This design was run with a modified .lib file in place of the original IHP SG13G2 PDK's. Gate delays, capacitances and power were changed (see the excerpt below), so these are not the results of the original IHP SG13G2. The PDK's .lef, .gds and wire RC files are unchanged.

## config.mk

```make
export PLATFORM = ihp-sg13g2
export DESIGN_NAME = instruction_fetch_unit
export DESIGN_NICKNAME = d
export VERILOG_FILES = /design/src/rtl/instruction_fetch_unit.sv
export SDC_FILE = /design/constraint.sdc
export NUM_CORES = 1
export LEC_CHECK = 0
export BUFFER_PORTS_ARGS = -buffer_cell sg13g2_buf_2
export CAP_MARGIN = 30
export CELL_PAD_IN_SITES_DETAIL_PLACEMENT = 1
export CELL_PAD_IN_SITES_GLOBAL_PLACEMENT = 1
export CORE_UTILIZATION = 35
export DETAILED_ROUTE_END_ITERATION = 7
export LIB_FILES = /design/modified/sg13g2_stdcell_typ_1p20V_25C.lib
export PLACE_DENSITY = 0.81
export SLEW_MARGIN = 10
export SYNTH_ARGS = -nofsm -noshare
export SYNTH_HDL_FRONTEND = slang
export SYNTH_SLANG_ARGS = --single-unit
```

## constraint.sdc

```tcl
create_clock -name clk -period 1.7 [get_ports clk]
set_clock_uncertainty 0.15 [all_clocks]
set_input_delay 0.085 -clock clk [delete_from_list [all_inputs] [get_ports clk]]
set_output_delay 0.085 -clock clk [all_outputs]
set_load 0.03 [all_outputs]
```

## src/rtl/instruction_fetch_unit.sv

```systemverilog
// Instruction fetch front end: PC, single-outstanding memory read, valid/ready hand-off to decode.
// Optional FETCH_PERF_CNT_EN adds fetch_cnt/stall_cnt performance counters.
module instruction_fetch_unit #(
  parameter int                ADDR_W       = 16,
  parameter int                DATA_W       = 16,
  parameter logic [ADDR_W-1:0] RESET_VECTOR = {ADDR_W{1'b0}}
) (
  input  logic              clk,
  input  logic              reset,
  input  logic              en,
  output logic [ADDR_W-1:0] mem_addr,
  output logic              mem_rd,
  input  logic              mem_rdy,
  input  logic [DATA_W-1:0] mem_data,
  output logic [DATA_W-1:0] inst_data,
  output logic [ADDR_W-1:0] inst_pc,
  output logic              inst_valid,
  input  logic              inst_ready,
  input  logic              pc_ld,
  input  logic [ADDR_W-1:0] pc_in,
  output logic [ADDR_W-1:0] pc
`ifdef FETCH_PERF_CNT_EN
  ,
  output logic [15:0]       fetch_cnt,
  output logic [15:0]       stall_cnt
`endif
);

  typedef enum logic [1:0] {IDLE = 2'd0, REQ = 2'd1, HOLD = 2'd2} state_t;

  localparam logic [ADDR_W-1:0] ALIGN_MASK = {{(ADDR_W-1){1'b1}}, 1'b0};
  localparam logic [ADDR_W-1:0] PC_STEP    = {{(ADDR_W-2){1'b0}}, 2'b10};

  state_t              state_r, state_s;
  logic [ADDR_W-1:0]   pc_r, pc_s;
  logic [ADDR_W-1:0]   mem_addr_r;
  logic                mem_rd_r, mem_rd_s;
  logic                discard_r, discard_s;
  logic [DATA_W-1:0]   inst_data_r, inst_data_s;
  logic [ADDR_W-1:0]   inst_pc_r, inst_pc_s;
  logic                inst_valid_r, inst_valid_s;

  // Next-state, next-PC and output-register decode for the fetch FSM.
  always_comb begin
    state_s      = state_r;
    pc_s         = pc_r;
    mem_rd_s     = 1'b0;
    discard_s    = discard_r;
    inst_data_s  = inst_data_r;
    inst_pc_s    = inst_pc_r;
    inst_valid_s = inst_valid_r;

    case (state_r)
      IDLE: begin
        if (en) begin
          state_s  = REQ;
          mem_rd_s = 1'b1;
        end else begin
          state_s  = IDLE;
        end
      end
      REQ: begin
        if (discard_r) begin
          // A redirected request is still owed one response; swallow it, then reissue.
          if (mem_rdy) begin
            discard_s = 1'b0;
            if (en) begin
              mem_rd_s = 1'b1;
            end else begin
              state_s  = IDLE;
            end
          end else begin
            mem_rd_s = 1'b0;
          end
        end else if (pc_ld) begin
          if (mem_rdy) begin
            mem_rd_s = 1'b1;
          end else begin
            discard_s = 1'b1;
          end
        end else if (mem_rdy) begin
          inst_data_s  = mem_data;
          inst_pc_s    = mem_addr_r;
          inst_valid_s = 1'b1;
          pc_s         = pc_r + PC_STEP;
          state_s      = HOLD;
        end else begin
          mem_rd_s = 1'b1;
        end
      end
      HOLD: begin
        if (pc_ld || (inst_valid_r && inst_ready)) begin
          inst_valid_s = 1'b0;
          if (en) begin
            state_s  = REQ;
            mem_rd_s = 1'b1;
          end else begin
            state_s  = IDLE;
          end
        end else begin
          state_s = HOLD;
        end
      end
      default: begin
        state_s      = IDLE;
        discard_s    = 1'b0;
        inst_valid_s = 1'b0;
      end
    endcase

    if (pc_ld) begin
      pc_s = pc_in & ALIGN_MASK;
    end else begin
      pc_s = pc_s;
    end
  end

  // State and output registers; mem_addr shadows the PC so it is stable across a request.
  always_ff @(posedge clk) begin
    if (reset) begin
      state_r      <= IDLE;
      pc_r         <= RESET_VECTOR & ALIGN_MASK;
      mem_addr_r   <= {ADDR_W{1'b0}};
      mem_rd_r     <= 1'b0;
      discard_r    <= 1'b0;
      inst_data_r  <= {DATA_W{1'b0}};
      inst_pc_r    <= {ADDR_W{1'b0}};
      inst_valid_r <= 1'b0;
    end else begin
      state_r      <= state_s;
      pc_r         <= pc_s;
      mem_addr_r   <= pc_s;
      mem_rd_r     <= mem_rd_s;
      discard_r    <= discard_s;
      inst_data_r  <= inst_data_s;
      inst_pc_r    <= inst_pc_s;
      inst_valid_r <= inst_valid_s;
    end
  end

  assign pc         = pc_r;
  assign mem_addr   = mem_addr_r;
  assign mem_rd     = mem_rd_r;
  assign inst_data  = inst_data_r;
  assign inst_pc    = inst_pc_r;
  assign inst_valid = inst_valid_r;

`ifdef FETCH_PERF_CNT_EN
  logic [15:0] fetch_cnt_r;
  logic [15:0] stall_cnt_r;

  // Delivered-word and memory-wait counters, both free-running with natural wrap.
  always_ff @(posedge clk) begin
    if (reset) begin
      fetch_cnt_r <= 16'h0000;
      stall_cnt_r <= 16'h0000;
    end else begin
      if (inst_valid_r && inst_ready) begin
        fetch_cnt_r <= fetch_cnt_r + 16'h0001;
      end else begin
        fetch_cnt_r <= fetch_cnt_r;
      end
      if ((state_r == REQ) && !mem_rdy) begin
        stall_cnt_r <= stall_cnt_r + 16'h0001;
      end else begin
        stall_cnt_r <= stall_cnt_r;
      end
    end
  end

  assign fetch_cnt = fetch_cnt_r;
  assign stall_cnt = stall_cnt_r;
`else
  // No performance counters in this build.
`endif

endmodule

```

## ihp-sg13g2_excerpts/config.mk

```make
# From ihp-sg13g2/config.mk (excerpt)
# A value set with ?= is a default, which the design's own settings replace.
export DONT_USE_CELLS += \
sg13g2_lgcp_1 \
sg13g2_sighold \
sg13g2_slgcp_1 \
sg13g2_dfrbp_2
export IO_PLACER_V ?= Metal2
export IO_PLACER_H ?= Metal3
export MIN_ROUTING_LAYER    ?= Metal2
export MAX_ROUTING_LAYER    ?= Metal5
```

## ihp-sg13g2_excerpts/tech.lef

```lef
# From ihp-sg13g2/lef/sg13g2_tech.lef (excerpt)
LAYER Metal2
  TYPE ROUTING ;
  DIRECTION VERTICAL ;
  PITCH 0.48 ;
  WIDTH 0.20 ;
END Metal2
LAYER Metal3
  TYPE ROUTING ;
  DIRECTION HORIZONTAL ;
  PITCH 0.42 ;
  WIDTH 0.20 ;
END Metal3
LAYER Metal4
  TYPE ROUTING ;
  DIRECTION VERTICAL ;
  PITCH 0.48 ;
  WIDTH 0.20 ;
END Metal4
LAYER Metal5
  TYPE ROUTING ;
  DIRECTION HORIZONTAL ;
  PITCH 0.42 ;
  WIDTH 0.20 ;
END Metal5
# From ihp-sg13g2/lef/sg13g2_stdcell.lef (excerpt)
SITE CoreSite
  CLASS CORE ;
  SIZE 0.48 BY 3.78 ;
END CoreSite
```

## ihp-sg13g2_excerpts/setRC.tcl

```tcl
# From ihp-sg13g2/setRC.tcl (excerpt)
# Resistance in kohm and capacitance in pF, per um of wire. Final timing uses extracted values instead.
set_layer_rc -layer Metal2 -resistance 2.53519E-03 -capacitance 1.69121E-04
set_layer_rc -layer Metal3 -resistance 1.54329E-03 -capacitance 1.82832E-04
set_layer_rc -layer Metal4 -resistance 6.31424E-04 -capacitance 1.66454E-04
set_layer_rc -layer Metal5 -resistance 6.84051E-04 -capacitance 8.57431E-05
set_wire_rc -signal -resistance 2.07259E-03 -capacitance 1.73072E-04
set_wire_rc -clock -resistance 2.48603E-03 -capacitance 1.44812E-04
```

## ihp-sg13g2_excerpts/modified/cells.lib

```liberty
/* Modified .lib (not the original IHP SG13G2 values) */
/* Excerpt of the modified library that the flow read. Cells: for some kinds of gate, the type with
   the most total area after synthesis. Some cells of the worst setup path after layout are
   included. Delay tables are given for some arcs of that path, cut to the rows and columns near its
   slews and loads. Of an arc's conditions, only those that set its delay on the path are kept.
   Further tables are examples, with their first few index points only. Other cells, attributes and
   tables are omitted. */
/* /design/modified/sg13g2_stdcell_typ_1p20V_25C.lib (modified) */
library (sg13g2_stdcell_typ_1p20V_25C) {
  delay_model : table_lookup;
  capacitive_load_unit (1,pf);
  leakage_power_unit : "1pW";
  time_unit : "1ns";
  voltage_unit : "1V";
  nom_voltage : 1.2;
  power_lut_template (POWER_7x7ds1) {
    variable_1 : input_transition_time;
    variable_2 : total_output_net_capacitance;
  }
  lu_table_template (TIMING_DELAY_7x7ds1) {
    variable_1 : input_net_transition;
    variable_2 : total_output_net_capacitance;
  }
  power_lut_template (passive_POWER_7x1ds1) {
    variable_1 : input_transition_time;
  }
  cell (sg13g2_a21oi_1) {
    area : 9.072;
    cell_leakage_power : 96.1607;
    pin (Y) {
      direction : "output";
      function : "!((A1*A2)+B1)";
      timing () {
        related_pin : "A1";
        timing_sense : negative_unate;
        timing_type : combinational;
        cell_rise (TIMING_DELAY_7x7ds1) {
          index_1 ("0.0186, 0.0966, 0.174");
          index_2 ("0.001, 0.0234, 0.039");
          values ( \
            "0.0562922, 0.214444, 0.322483", \
            "0.0871774, 0.253394, 0.361943", \
            "0.104084, 0.286142, 0.396072" \
          );
        }
      }
      internal_power () {
        related_pin : "B1";
        rise_power (POWER_7x7ds1) {
          index_1 ("0.0186, 0.0966, 0.174");
          index_2 ("0.001, 0.0234");
          values ( \
            "0.0014772, 0.00177194", \
            "0.00143805, 0.00160801", \
            "0.00153949, 0.00155758" \
          );
        }
      }
    }
    pin (A1) {
      direction : "input";
      capacitance : 0.00286322;
    }
    pin (A2) {
      direction : "input";
      capacitance : 0.00289702;
    }
    pin (B1) {
      direction : "input";
      capacitance : 0.00273438;
    }
  }
  cell (sg13g2_and2_1) {
    area : 9.072;
    cell_leakage_power : 79.8138;
    pin (X) {
      direction : "output";
      function : "(A*B)";
      timing () {
        related_pin : "A";
        timing_sense : positive_unate;
        timing_type : combinational;
        cell_rise (TIMING_DELAY_7x7ds1) {
          index_1 ("0.0186, 0.0966");
          index_2 ("0.001, 0.0234");
          values ( \
            "0.0841978, 0.171554", \
            "0.125079, 0.213671" \
          );
        }
      }
    }
    pin (A) {
      direction : "input";
      capacitance : 0.00195777;
    }
    pin (B) {
      direction : "input";
      capacitance : 0.00195281;
    }
  }
  cell (sg13g2_buf_1) {
    area : 7.2576;
    cell_leakage_power : 103.698;
    pin (X) {
      direction : "output";
      function : "A";
      timing () {
        related_pin : "A";
        timing_sense : positive_unate;
        timing_type : combinational;
        cell_rise (TIMING_DELAY_7x7ds1) {
          index_1 ("0.0186, 0.0966");
          index_2 ("0.001, 0.0234");
          values ( \
            "0.055168, 0.128", \
            "0.0921015, 0.165643" \
          );
        }
      }
    }
    pin (A) {
      direction : "input";
      capacitance : 0.00235393;
    }
  }
  cell (sg13g2_dfrbpq_1) {
    area : 48.9888;
    cell_leakage_power : 454.359;
    pin (Q) {
      direction : "output";
      function : "IQ";
    }
    pin (CLK) {
      direction : "input";
      capacitance : 0.00290816;
      internal_power () {
        rise_power (passive_POWER_7x1ds1) {
          index_1 ("0.0186, 0.0966, 0.174");
          values ( \
            "0.00994212, 0.00959445, 0.00961821" \
          );
        }
      }
    }
    pin (D) {
      direction : "input";
      capacitance : 0.0014906;
    }
    pin (RESET_B) {
      direction : "input";
      capacitance : 0.00534099;
    }
    ff (IQ,IQN) {
      clear : "RESET_B'";
      clocked_on : "CLK";
      next_state : "D";
    }
  }
  cell (sg13g2_dfrbpq_2) {
    area : 50.8032;
    pin (Q) {
      direction : "output";
      function : "IQ";
      timing () {
        related_pin : "CLK";
        timing_sense : non_unate;
        timing_type : rising_edge;
        cell_rise (TIMING_DELAY_7x7ds1) {
          index_1 ("0.0186, 0.0966");
          index_2 ("0.001, 0.0468");
          values ( \
            "0.266292, 0.3804", \
            "0.325995, 0.440088" \
          );
        }
      }
    }
    pin (CLK) {
      direction : "input";
      capacitance : 0.00291801;
    }
    pin (D) {
      direction : "input";
      capacitance : 0.00149444;
    }
    pin (RESET_B) {
      direction : "input";
      capacitance : 0.00538726;
    }
    ff (IQ,IQN) {
      clear : "RESET_B'";
      clocked_on : "CLK";
      next_state : "D";
    }
  }
  cell (sg13g2_inv_1) {
    area : 5.4432;
    cell_leakage_power : 31.5016;
    pin (Y) {
      direction : "output";
      function : "!(A)";
      timing () {
        related_pin : "A";
        timing_sense : negative_unate;
        timing_type : combinational;
        cell_rise (TIMING_DELAY_7x7ds1) {
          index_1 ("0.0186, 0.0966, 0.174");
          index_2 ("0.001, 0.0234");
          values ( \
            "0.0407181, 0.168096", \
            "0.0788701, 0.25221", \
            "0.0979294, 0.318839" \
          );
        }
      }
    }
    pin (A) {
      direction : "input";
      capacitance : 0.00263805;
    }
  }
  cell (sg13g2_mux2_1) {
    area : 18.144;
    cell_leakage_power : 103.462;
    pin (X) {
      direction : "output";
      function : "(!S*A0)+(S*A1)";
      timing () {
        related_pin : "S";
        timing_sense : positive_unate;
        timing_type : combinational;
        when : "(!A0 * A1)";
        cell_fall (TIMING_DELAY_7x7ds1) {
          index_1 ("0.0966, 0.174, 0.3294");
          index_2 ("0.001, 0.0234");
          values ( \
            "0.258019, 0.380965", \
            "0.29888, 0.424327", \
            "0.361623, 0.493359" \
          );
        }
      }
    }
    pin (A0) {
      direction : "input";
      capacitance : 0.00241908;
    }
    pin (A1) {
      direction : "input";
      capacitance : 0.00250961;
    }
    pin (S) {
      direction : "input";
      capacitance : 0.00439377;
    }
  }
  cell (sg13g2_nand2_1) {
    area : 7.2576;
    cell_leakage_power : 74.746;
    pin (Y) {
      direction : "output";
      function : "!(A*B)";
      internal_power () {
        related_pin : "B";
        rise_power (POWER_7x7ds1) {
          index_1 ("0.0186, 0.0966, 0.174");
          index_2 ("0.001, 0.0234");
          values ( \
            "0.00199488, 0.00214576", \
            "0.00183887, 0.00200654", \
            "0.00195784, 0.00194348" \
          );
        }
      }
    }
    pin (A) {
      direction : "input";
      capacitance : 0.00303023;
    }
    pin (B) {
      direction : "input";
      capacitance : 0.00312703;
    }
  }
  cell (sg13g2_nand3_1) {
    area : 9.072;
    pin (Y) {
      direction : "output";
      function : "!(A*B*C)";
      timing () {
        related_pin : "A";
        timing_sense : negative_unate;
        timing_type : combinational;
        cell_fall (TIMING_DELAY_7x7ds1) {
          index_1 ("0.0966, 0.174, 0.3294");
          index_2 ("0.001, 0.0234, 0.039");
          values ( \
            "0.0819163, 0.256156, 0.366595", \
            "0.101047, 0.297748, 0.410373", \
            "0.127612, 0.367224, 0.491026" \
          );
        }
      }
    }
    pin (A) {
      direction : "input";
      capacitance : 0.00302376;
    }
    pin (B) {
      direction : "input";
      capacitance : 0.00315996;
    }
    pin (C) {
      direction : "input";
      capacitance : 0.00312813;
    }
  }
  cell (sg13g2_nand4_1) {
    area : 10.8864;
    pin (Y) {
      direction : "output";
      function : "!(A*B*C*D)";
      timing () {
        related_pin : "D";
        timing_sense : negative_unate;
        timing_type : combinational;
        cell_fall (TIMING_DELAY_7x7ds1) {
          index_1 ("0.0186, 0.0966, 0.174");
          index_2 ("0.001, 0.0234, 0.039");
          values ( \
            "0.0978884, 0.30785, 0.452458", \
            "0.128377, 0.342182, 0.487216", \
            "0.14927, 0.369854, 0.515523" \
          );
        }
      }
    }
    pin (A) {
      direction : "input";
      capacitance : 0.00301458;
    }
    pin (B) {
      direction : "input";
      capacitance : 0.00316086;
    }
    pin (C) {
      direction : "input";
      capacitance : 0.00318052;
    }
    pin (D) {
      direction : "input";
      capacitance : 0.00314931;
    }
  }
  cell (sg13g2_nor2_1) {
    area : 7.2576;
    cell_leakage_power : 53.071;
    pin (Y) {
      direction : "output";
      function : "!(A+B)";
    }
    pin (A) {
      direction : "input";
      capacitance : 0.00234132;
    }
    pin (B) {
      direction : "input";
      capacitance : 0.00224768;
    }
  }
  cell (sg13g2_nor3_2) {
    area : 16.3296;
    pin (Y) {
      direction : "output";
      function : "!(A+B+C)";
      timing () {
        related_pin : "B";
        timing_sense : negative_unate;
        timing_type : combinational;
        cell_rise (TIMING_DELAY_7x7ds1) {
          index_1 ("0.0186, 0.0966, 0.174");
          index_2 ("0.001, 0.0468, 0.078");
          values ( \
            "0.0821658, 0.342132, 0.516439", \
            "0.113339, 0.37908, 0.554076", \
            "0.131832, 0.412337, 0.587667" \
          );
        }
      }
    }
    pin (A) {
      direction : "input";
      capacitance : 0.00443496;
    }
    pin (B) {
      direction : "input";
      capacitance : 0.00442889;
    }
    pin (C) {
      direction : "input";
      capacitance : 0.00429032;
    }
  }
  cell (sg13g2_nor4_2) {
    area : 21.7728;
    pin (Y) {
      direction : "output";
      function : "!(A+B+C+D)";
      timing () {
        related_pin : "B";
        timing_sense : negative_unate;
        timing_type : combinational;
        cell_rise (TIMING_DELAY_7x7ds1) {
          index_1 ("0.0186, 0.0966, 0.174");
          index_2 ("0.001, 0.0468");
          values ( \
            "0.135131, 0.484135", \
            "0.16735, 0.518043", \
            "0.188321, 0.54501" \
          );
        }
      }
    }
    pin (A) {
      direction : "input";
      capacitance : 0.00443434;
    }
    pin (B) {
      direction : "input";
      capacitance : 0.00440221;
    }
    pin (C) {
      direction : "input";
      capacitance : 0.00436749;
    }
    pin (D) {
      direction : "input";
      capacitance : 0.00426116;
    }
  }
  cell (sg13g2_o21ai_1) {
    area : 9.072;
    cell_leakage_power : 93.7136;
    pin (Y) {
      direction : "output";
      function : "!((A1+A2)*B1)";
      timing () {
        related_pin : "A1";
        timing_sense : negative_unate;
        timing_type : combinational;
        cell_rise (TIMING_DELAY_7x7ds1) {
          index_1 ("0.0186, 0.0966");
          index_2 ("0.001, 0.0234");
          values ( \
            "0.116304, 0.389111", \
            "0.165906, 0.445496" \
          );
        }
      }
    }
    pin (A1) {
      direction : "input";
      capacitance : 0.0030344;
    }
    pin (A2) {
      direction : "input";
      capacitance : 0.00300654;
    }
    pin (B1) {
      direction : "input";
      capacitance : 0.00288867;
    }
  }
  cell (sg13g2_tiehi) {
    area : 7.2576;
    cell_leakage_power : 42.3883;
    pin (L_HI) {
      direction : "output";
      function : "1";
    }
  }
  cell (sg13g2_xor2_1) {
    area : 14.5152;
    cell_leakage_power : 136.765;
    pin (X) {
      direction : "output";
      function : "(A^B)";
      timing () {
        related_pin : "A";
        timing_sense : non_unate;
        timing_type : combinational;
        cell_rise (TIMING_DELAY_7x7ds1) {
          index_1 ("0.0186, 0.0966, 0.174");
          index_2 ("0.001, 0.0234, 0.039");
          values ( \
            "0.0681224, 0.221174, 0.325998", \
            "0.101314, 0.25957, 0.364735", \
            "0.121626, 0.291891, 0.397937" \
          );
        }
      }
    }
    pin (A) {
      direction : "input";
      capacitance : 0.00482603;
    }
    pin (B) {
      direction : "input";
      capacitance : 0.00431391;
    }
  }
}
```

Results with the modified .lib:
The excerpt's cells in the synthesized netlist

Instances and area:

| cell type                     | count | total area (um2) |
|---|---|---|
| dfrbpq_1                      | 51    | 2498.4 |
| nand2_1                       | 81    | 587.9 |
| a21oi_1                       | 47    | 426.4 |
| buf_1                         | 33    | 239.5 |
| xor2_1                        | 8     | 116.1 |
| o21ai_1                       | 11    | 99.8 |
| nor2_1                        | 13    | 94.3 |
| nand3_1                       | 8     | 72.6 |
| inv_1                         | 8     | 43.5 |
| nand4_1                       | 4     | 43.5 |
| nor4_2                        | 2     | 43.5 |
| nor3_2                        | 2     | 32.7 |
| and2_1                        | 2     | 18.1 |
| mux2_1                        | 1     | 18.1 |
| tiehi                         | 1     | 7.3 |
| types not in the excerpt (12) | 22    | 246.7 |
| all cells                     | 294   | 4588.6 |

Cell delays on the worst setup path of the routed design

Loads are pin plus wire capacitance. Wire resistance can move a delay away from a plain table lookup.

Path type: register to register
Clock arrival at the launching flip-flop: 0.2709 ns

Arc by arc:

| cell type | arc      | edge in and out | wire delay to the input (ns) | slew at the input (ns) | fanout | load (pF) | arc delay (ns) | arrival at the output (ns) |
|---|---|---|---|---|---|---|---|---|
| dfrbpq_2  | CLK to Q | rise to rise    | 0.0000                       | 0.0540                 | 4      | 0.0174    | 0.3341         | 0.6050 |
| nand4_1   | D to Y   | rise to fall    | 0.0002                       | 0.0762                 | 1      | 0.0101    | 0.2069         | 0.8120 |
| nor4_2    | B to Y   | fall to rise    | 0.0002                       | 0.1707                 | 2      | 0.0115    | 0.2694         | 1.0816 |
| nand3_1   | A to Y   | rise to fall    | 0.0002                       | 0.2088                 | 1      | 0.0062    | 0.1552         | 1.2370 |
| mux2_1    | S to X   | fall to fall    | 0.0000                       | 0.1202                 | 1      | 0.0064    | 0.3006         | 1.5376 |
| nor3_2    | B to Y   | fall to rise    | 0.0001                       | 0.0820                 | 1      | 0.0034    | 0.1216         | 1.6593 |

Arrival time: 1.6593 ns
Required time: 1.6162 ns
Path slack: -0.0430 ns

Results with the modified .lib:
==> qor.csv <==
metric,value,unit
fillers,878,
ff_latch_area,2520,µm²
drt_iter0_drc,128,
fp.coreArea,12500,µm²
cpMaxStageDelayCell,dfrbpq_2,
remaining_drc_errors,0,
finalSetupViolCount,3,
post-place-ws,-0.0975,ns
drive_gt1_share,29.3,%
syn_to_final_growth,51.0,%
syn_area,4590,µm²
yosys.area.top_type,dfrbpq_1,
fin_crit,1.74,ns
diodes,0,
die_area,22400,µm²
cts_sinks,51,
drv_fanout,0,
tightest_slew,0.274,ns
num_io_pins,104,
cp_max_fo,4,
dp_cells,458,
min_period_over_period,103,%
wl_per_cell,24.9,µm
htree_levels,3,
ir_drop,4370,µV
fin_cells,516,
nets,549,
grt_max_degree,9,
hold_viol_final,0,
rsz0062_at_grt,true,
avgSynthCellArea,15.6,µm²
dp_hpwl,9670,µm
slowest_delay,0.33,ns
grt-ovfl-total,0,
worstPathRequired,1.62,ns
vias,2616,
insertion_delay,0.28,ns
synth_top_area_share,54.4,%
slew_viol_final,0,
seq_area_frac_synth,54.4,%
layout_setup_ws,-0.0431,ns
ys_seq_elements,51,
grt_busiest_layer,Metal2,
antenna_found_initial,0,
grt_pass1_wl,20000,µm
clockBufferDepth,2,
wirelength,12900,µm
tritoncts,done,
critical_path.cell_chain,nand4_1 -> nor4_2 -> nand3_1 -> mux2_1 -> nor3_2,
max_slew_margin,89.1,%
cellPowerDensity,334,nW/µm²
crit_arrival,1.66,ns
use_metal3,12.2,%
p_leak,261,nW
worstHoldPathType,in -> reg,
path_class,reg -> reg,
firstDrtPassIters,4,
cts.reportedPaths.clkPinSlew,0.05,ns
critPathLaunchType,flip-flop,
antenna_left,0,
die_y,150,µm
gp_congestion,0.558,
grtUsagemetal4,0.206,%
end_kind,flip-flop,
violations,negative setup slack,
grt_use_total,8.06,%
status,"complete, but fails checks",
ys_types,27,
synthTopCellsByArea,"dfrbpq_1 (54%), nand2_1 (13%), a21oi_1 (9.3%)",
rows,29,
yosys_warnings,1,
max_freq,574,MHz
io_buffers,99,
dieWidth,150,µm
first_global_vias,2857,
cts-root-buf,buf_4,
multiInputGateArea,1840,µm²
numCtsBuffers,9,
metal2_usage,20.8,%
start_util,36.6,%
synthesis.instances,294,
drv_cap,0,
nWellTaps,0,
viasPerCell,5.07,
## power breakdown
part	internal, mW	total, mW	switching, mW
registers	1.50	1.52	0.0205
logic	0.111	0.304	0.194
clock network	0.201	0.487	0.286
## repair_timing
| action | in CTS | in global routing |
|---|---|---|
| hold buffers | 33 | 0 |
| endpoints found under the hold margin | 34 | 0 |
| pin swaps | 8 | 16 |
| setup buffers | 7 | 3 |
| endpoints found under the setup margin | 22 | 43 |
| resized for setup | 3 | 13 |
## flip-flops by register name, indices dropped and copies added, names as in the netlist
signal / count
state_r: 2
inst_valid: 1
inst_pc: 15
mem_addr: 15
discard_r: 1
inst_data: 16
mem_rd: 1
## routing by layer
layer	share of wire [%]	vias to the layer above	wire, µm
Metal5	0.016	-	2
Metal4	2.6	2	331
Metal3	43	51	5510
Metal2	55	1175	7020
Metal1	-	1388	-
## path summary, 6_finish.rpt
| kind | start | end | slack, ns | cells after the start |
|---|---|---|---|---|
| min reg2reg | inst_pc[13] | inst_pc[13] | 0.31 | 2 |
| max reg2reg | mem_addr[4] | mem_addr[10] | -0.04 | 5 |
| max | mem_addr[4] | mem_addr[10] | -0.04 | 5 |
| min | pc_in[4] | mem_addr[4] | 0.04 | 4 |
## final cells by class
class,instances,area share [%]
Tie cell,54,5.66
Timing Repair Buffer,188,28.0
Clock buffer,16,2.75
Inverter,8,0.655
Multi-Input combinational cell,199,26.6
Sequential cell,51,36.3
## critical path, delay by kind of cell (launching register included)
family	cells	cell delay, ns
multiplexers	1	0.30
AND/OR/NAND/NOR	4	0.76
flip-flops	1	0.33
## cell usage after synthesis (all sizes together)
cell type and n:
a22oi 1, buf 34, nor2b 2, nand2b 1, dfrbpq 51, nand3 8, and3 1, nand4 4
o21ai 11, a21o 1, nor3 7, nand3b 2, mux2 1, xor2 8, and2 2, nor2 13
tielo 1, a221oi 1, tiehi 1, nand2 81, xnor2 3, a21oi 47, inv 8, nor4 5
## logic make-up (layout without fill, tap and decap cells)
kind of cell              after synthesis  count (layout)  share of synthesized area, %
buffers and inverters                  42             212                          6.48
DFF                                    51              51                          54.4
xor gates and xnor gates               11              11                          3.48
muxes                                   1               1                         0.395
AOI/OAI and AO/OA                      61              61                          12.3
other                                   2              54                         0.316
and+or+nand+nor                       126             126                          22.6
## cell usage in the layout (no fill, tap or decap), types with 3 or more instances in the layout
| master | instances |
|---|---|
| nand4_1 | 4 |
| inv_1 | 7 |
| dfrbpq_1 | 41 |
| tiehi | 51 |
| buf_1 | 44 |
| buf_8 | 4 |
| buf_4 | 12 |
| nor2_1 | 12 |
| nor3_2 | 5 |
| dfrbpq_2 | 10 |
| xnor2_1 | 3 |
| nor4_2 | 4 |
| nand3_1 | 8 |
| buf_2 | 111 |
| a21oi_2 | 3 |
| dlygate4sd3_1 | 33 |
| a21oi_1 | 44 |
| nand2_1 | 81 |
| o21ai_1 | 11 |
| tielo | 3 |
| xor2_1 | 8 |
## stage by stage
stage	instance area (µm²)	power [mW]	hold slack (ns)	util (%)	setup TNS [ns]
2_1_floorplan	4990	1.69	0.0823	-	0
3_3_place_gp	6040	1.79	0.160	48.2	-0.00284
3_5_place_dp	6040	1.80	0.165	48.2	-0.404
4_1_cts	6850	2.33	0.0231	54.7	-0.0109
5_1_grt	6930	2.42	0.0255	55.3	-1.68
6_report	6930	2.31	0.0431	55.3	-0.0631
Note: power is estimated with default switching activity, not from simulation.
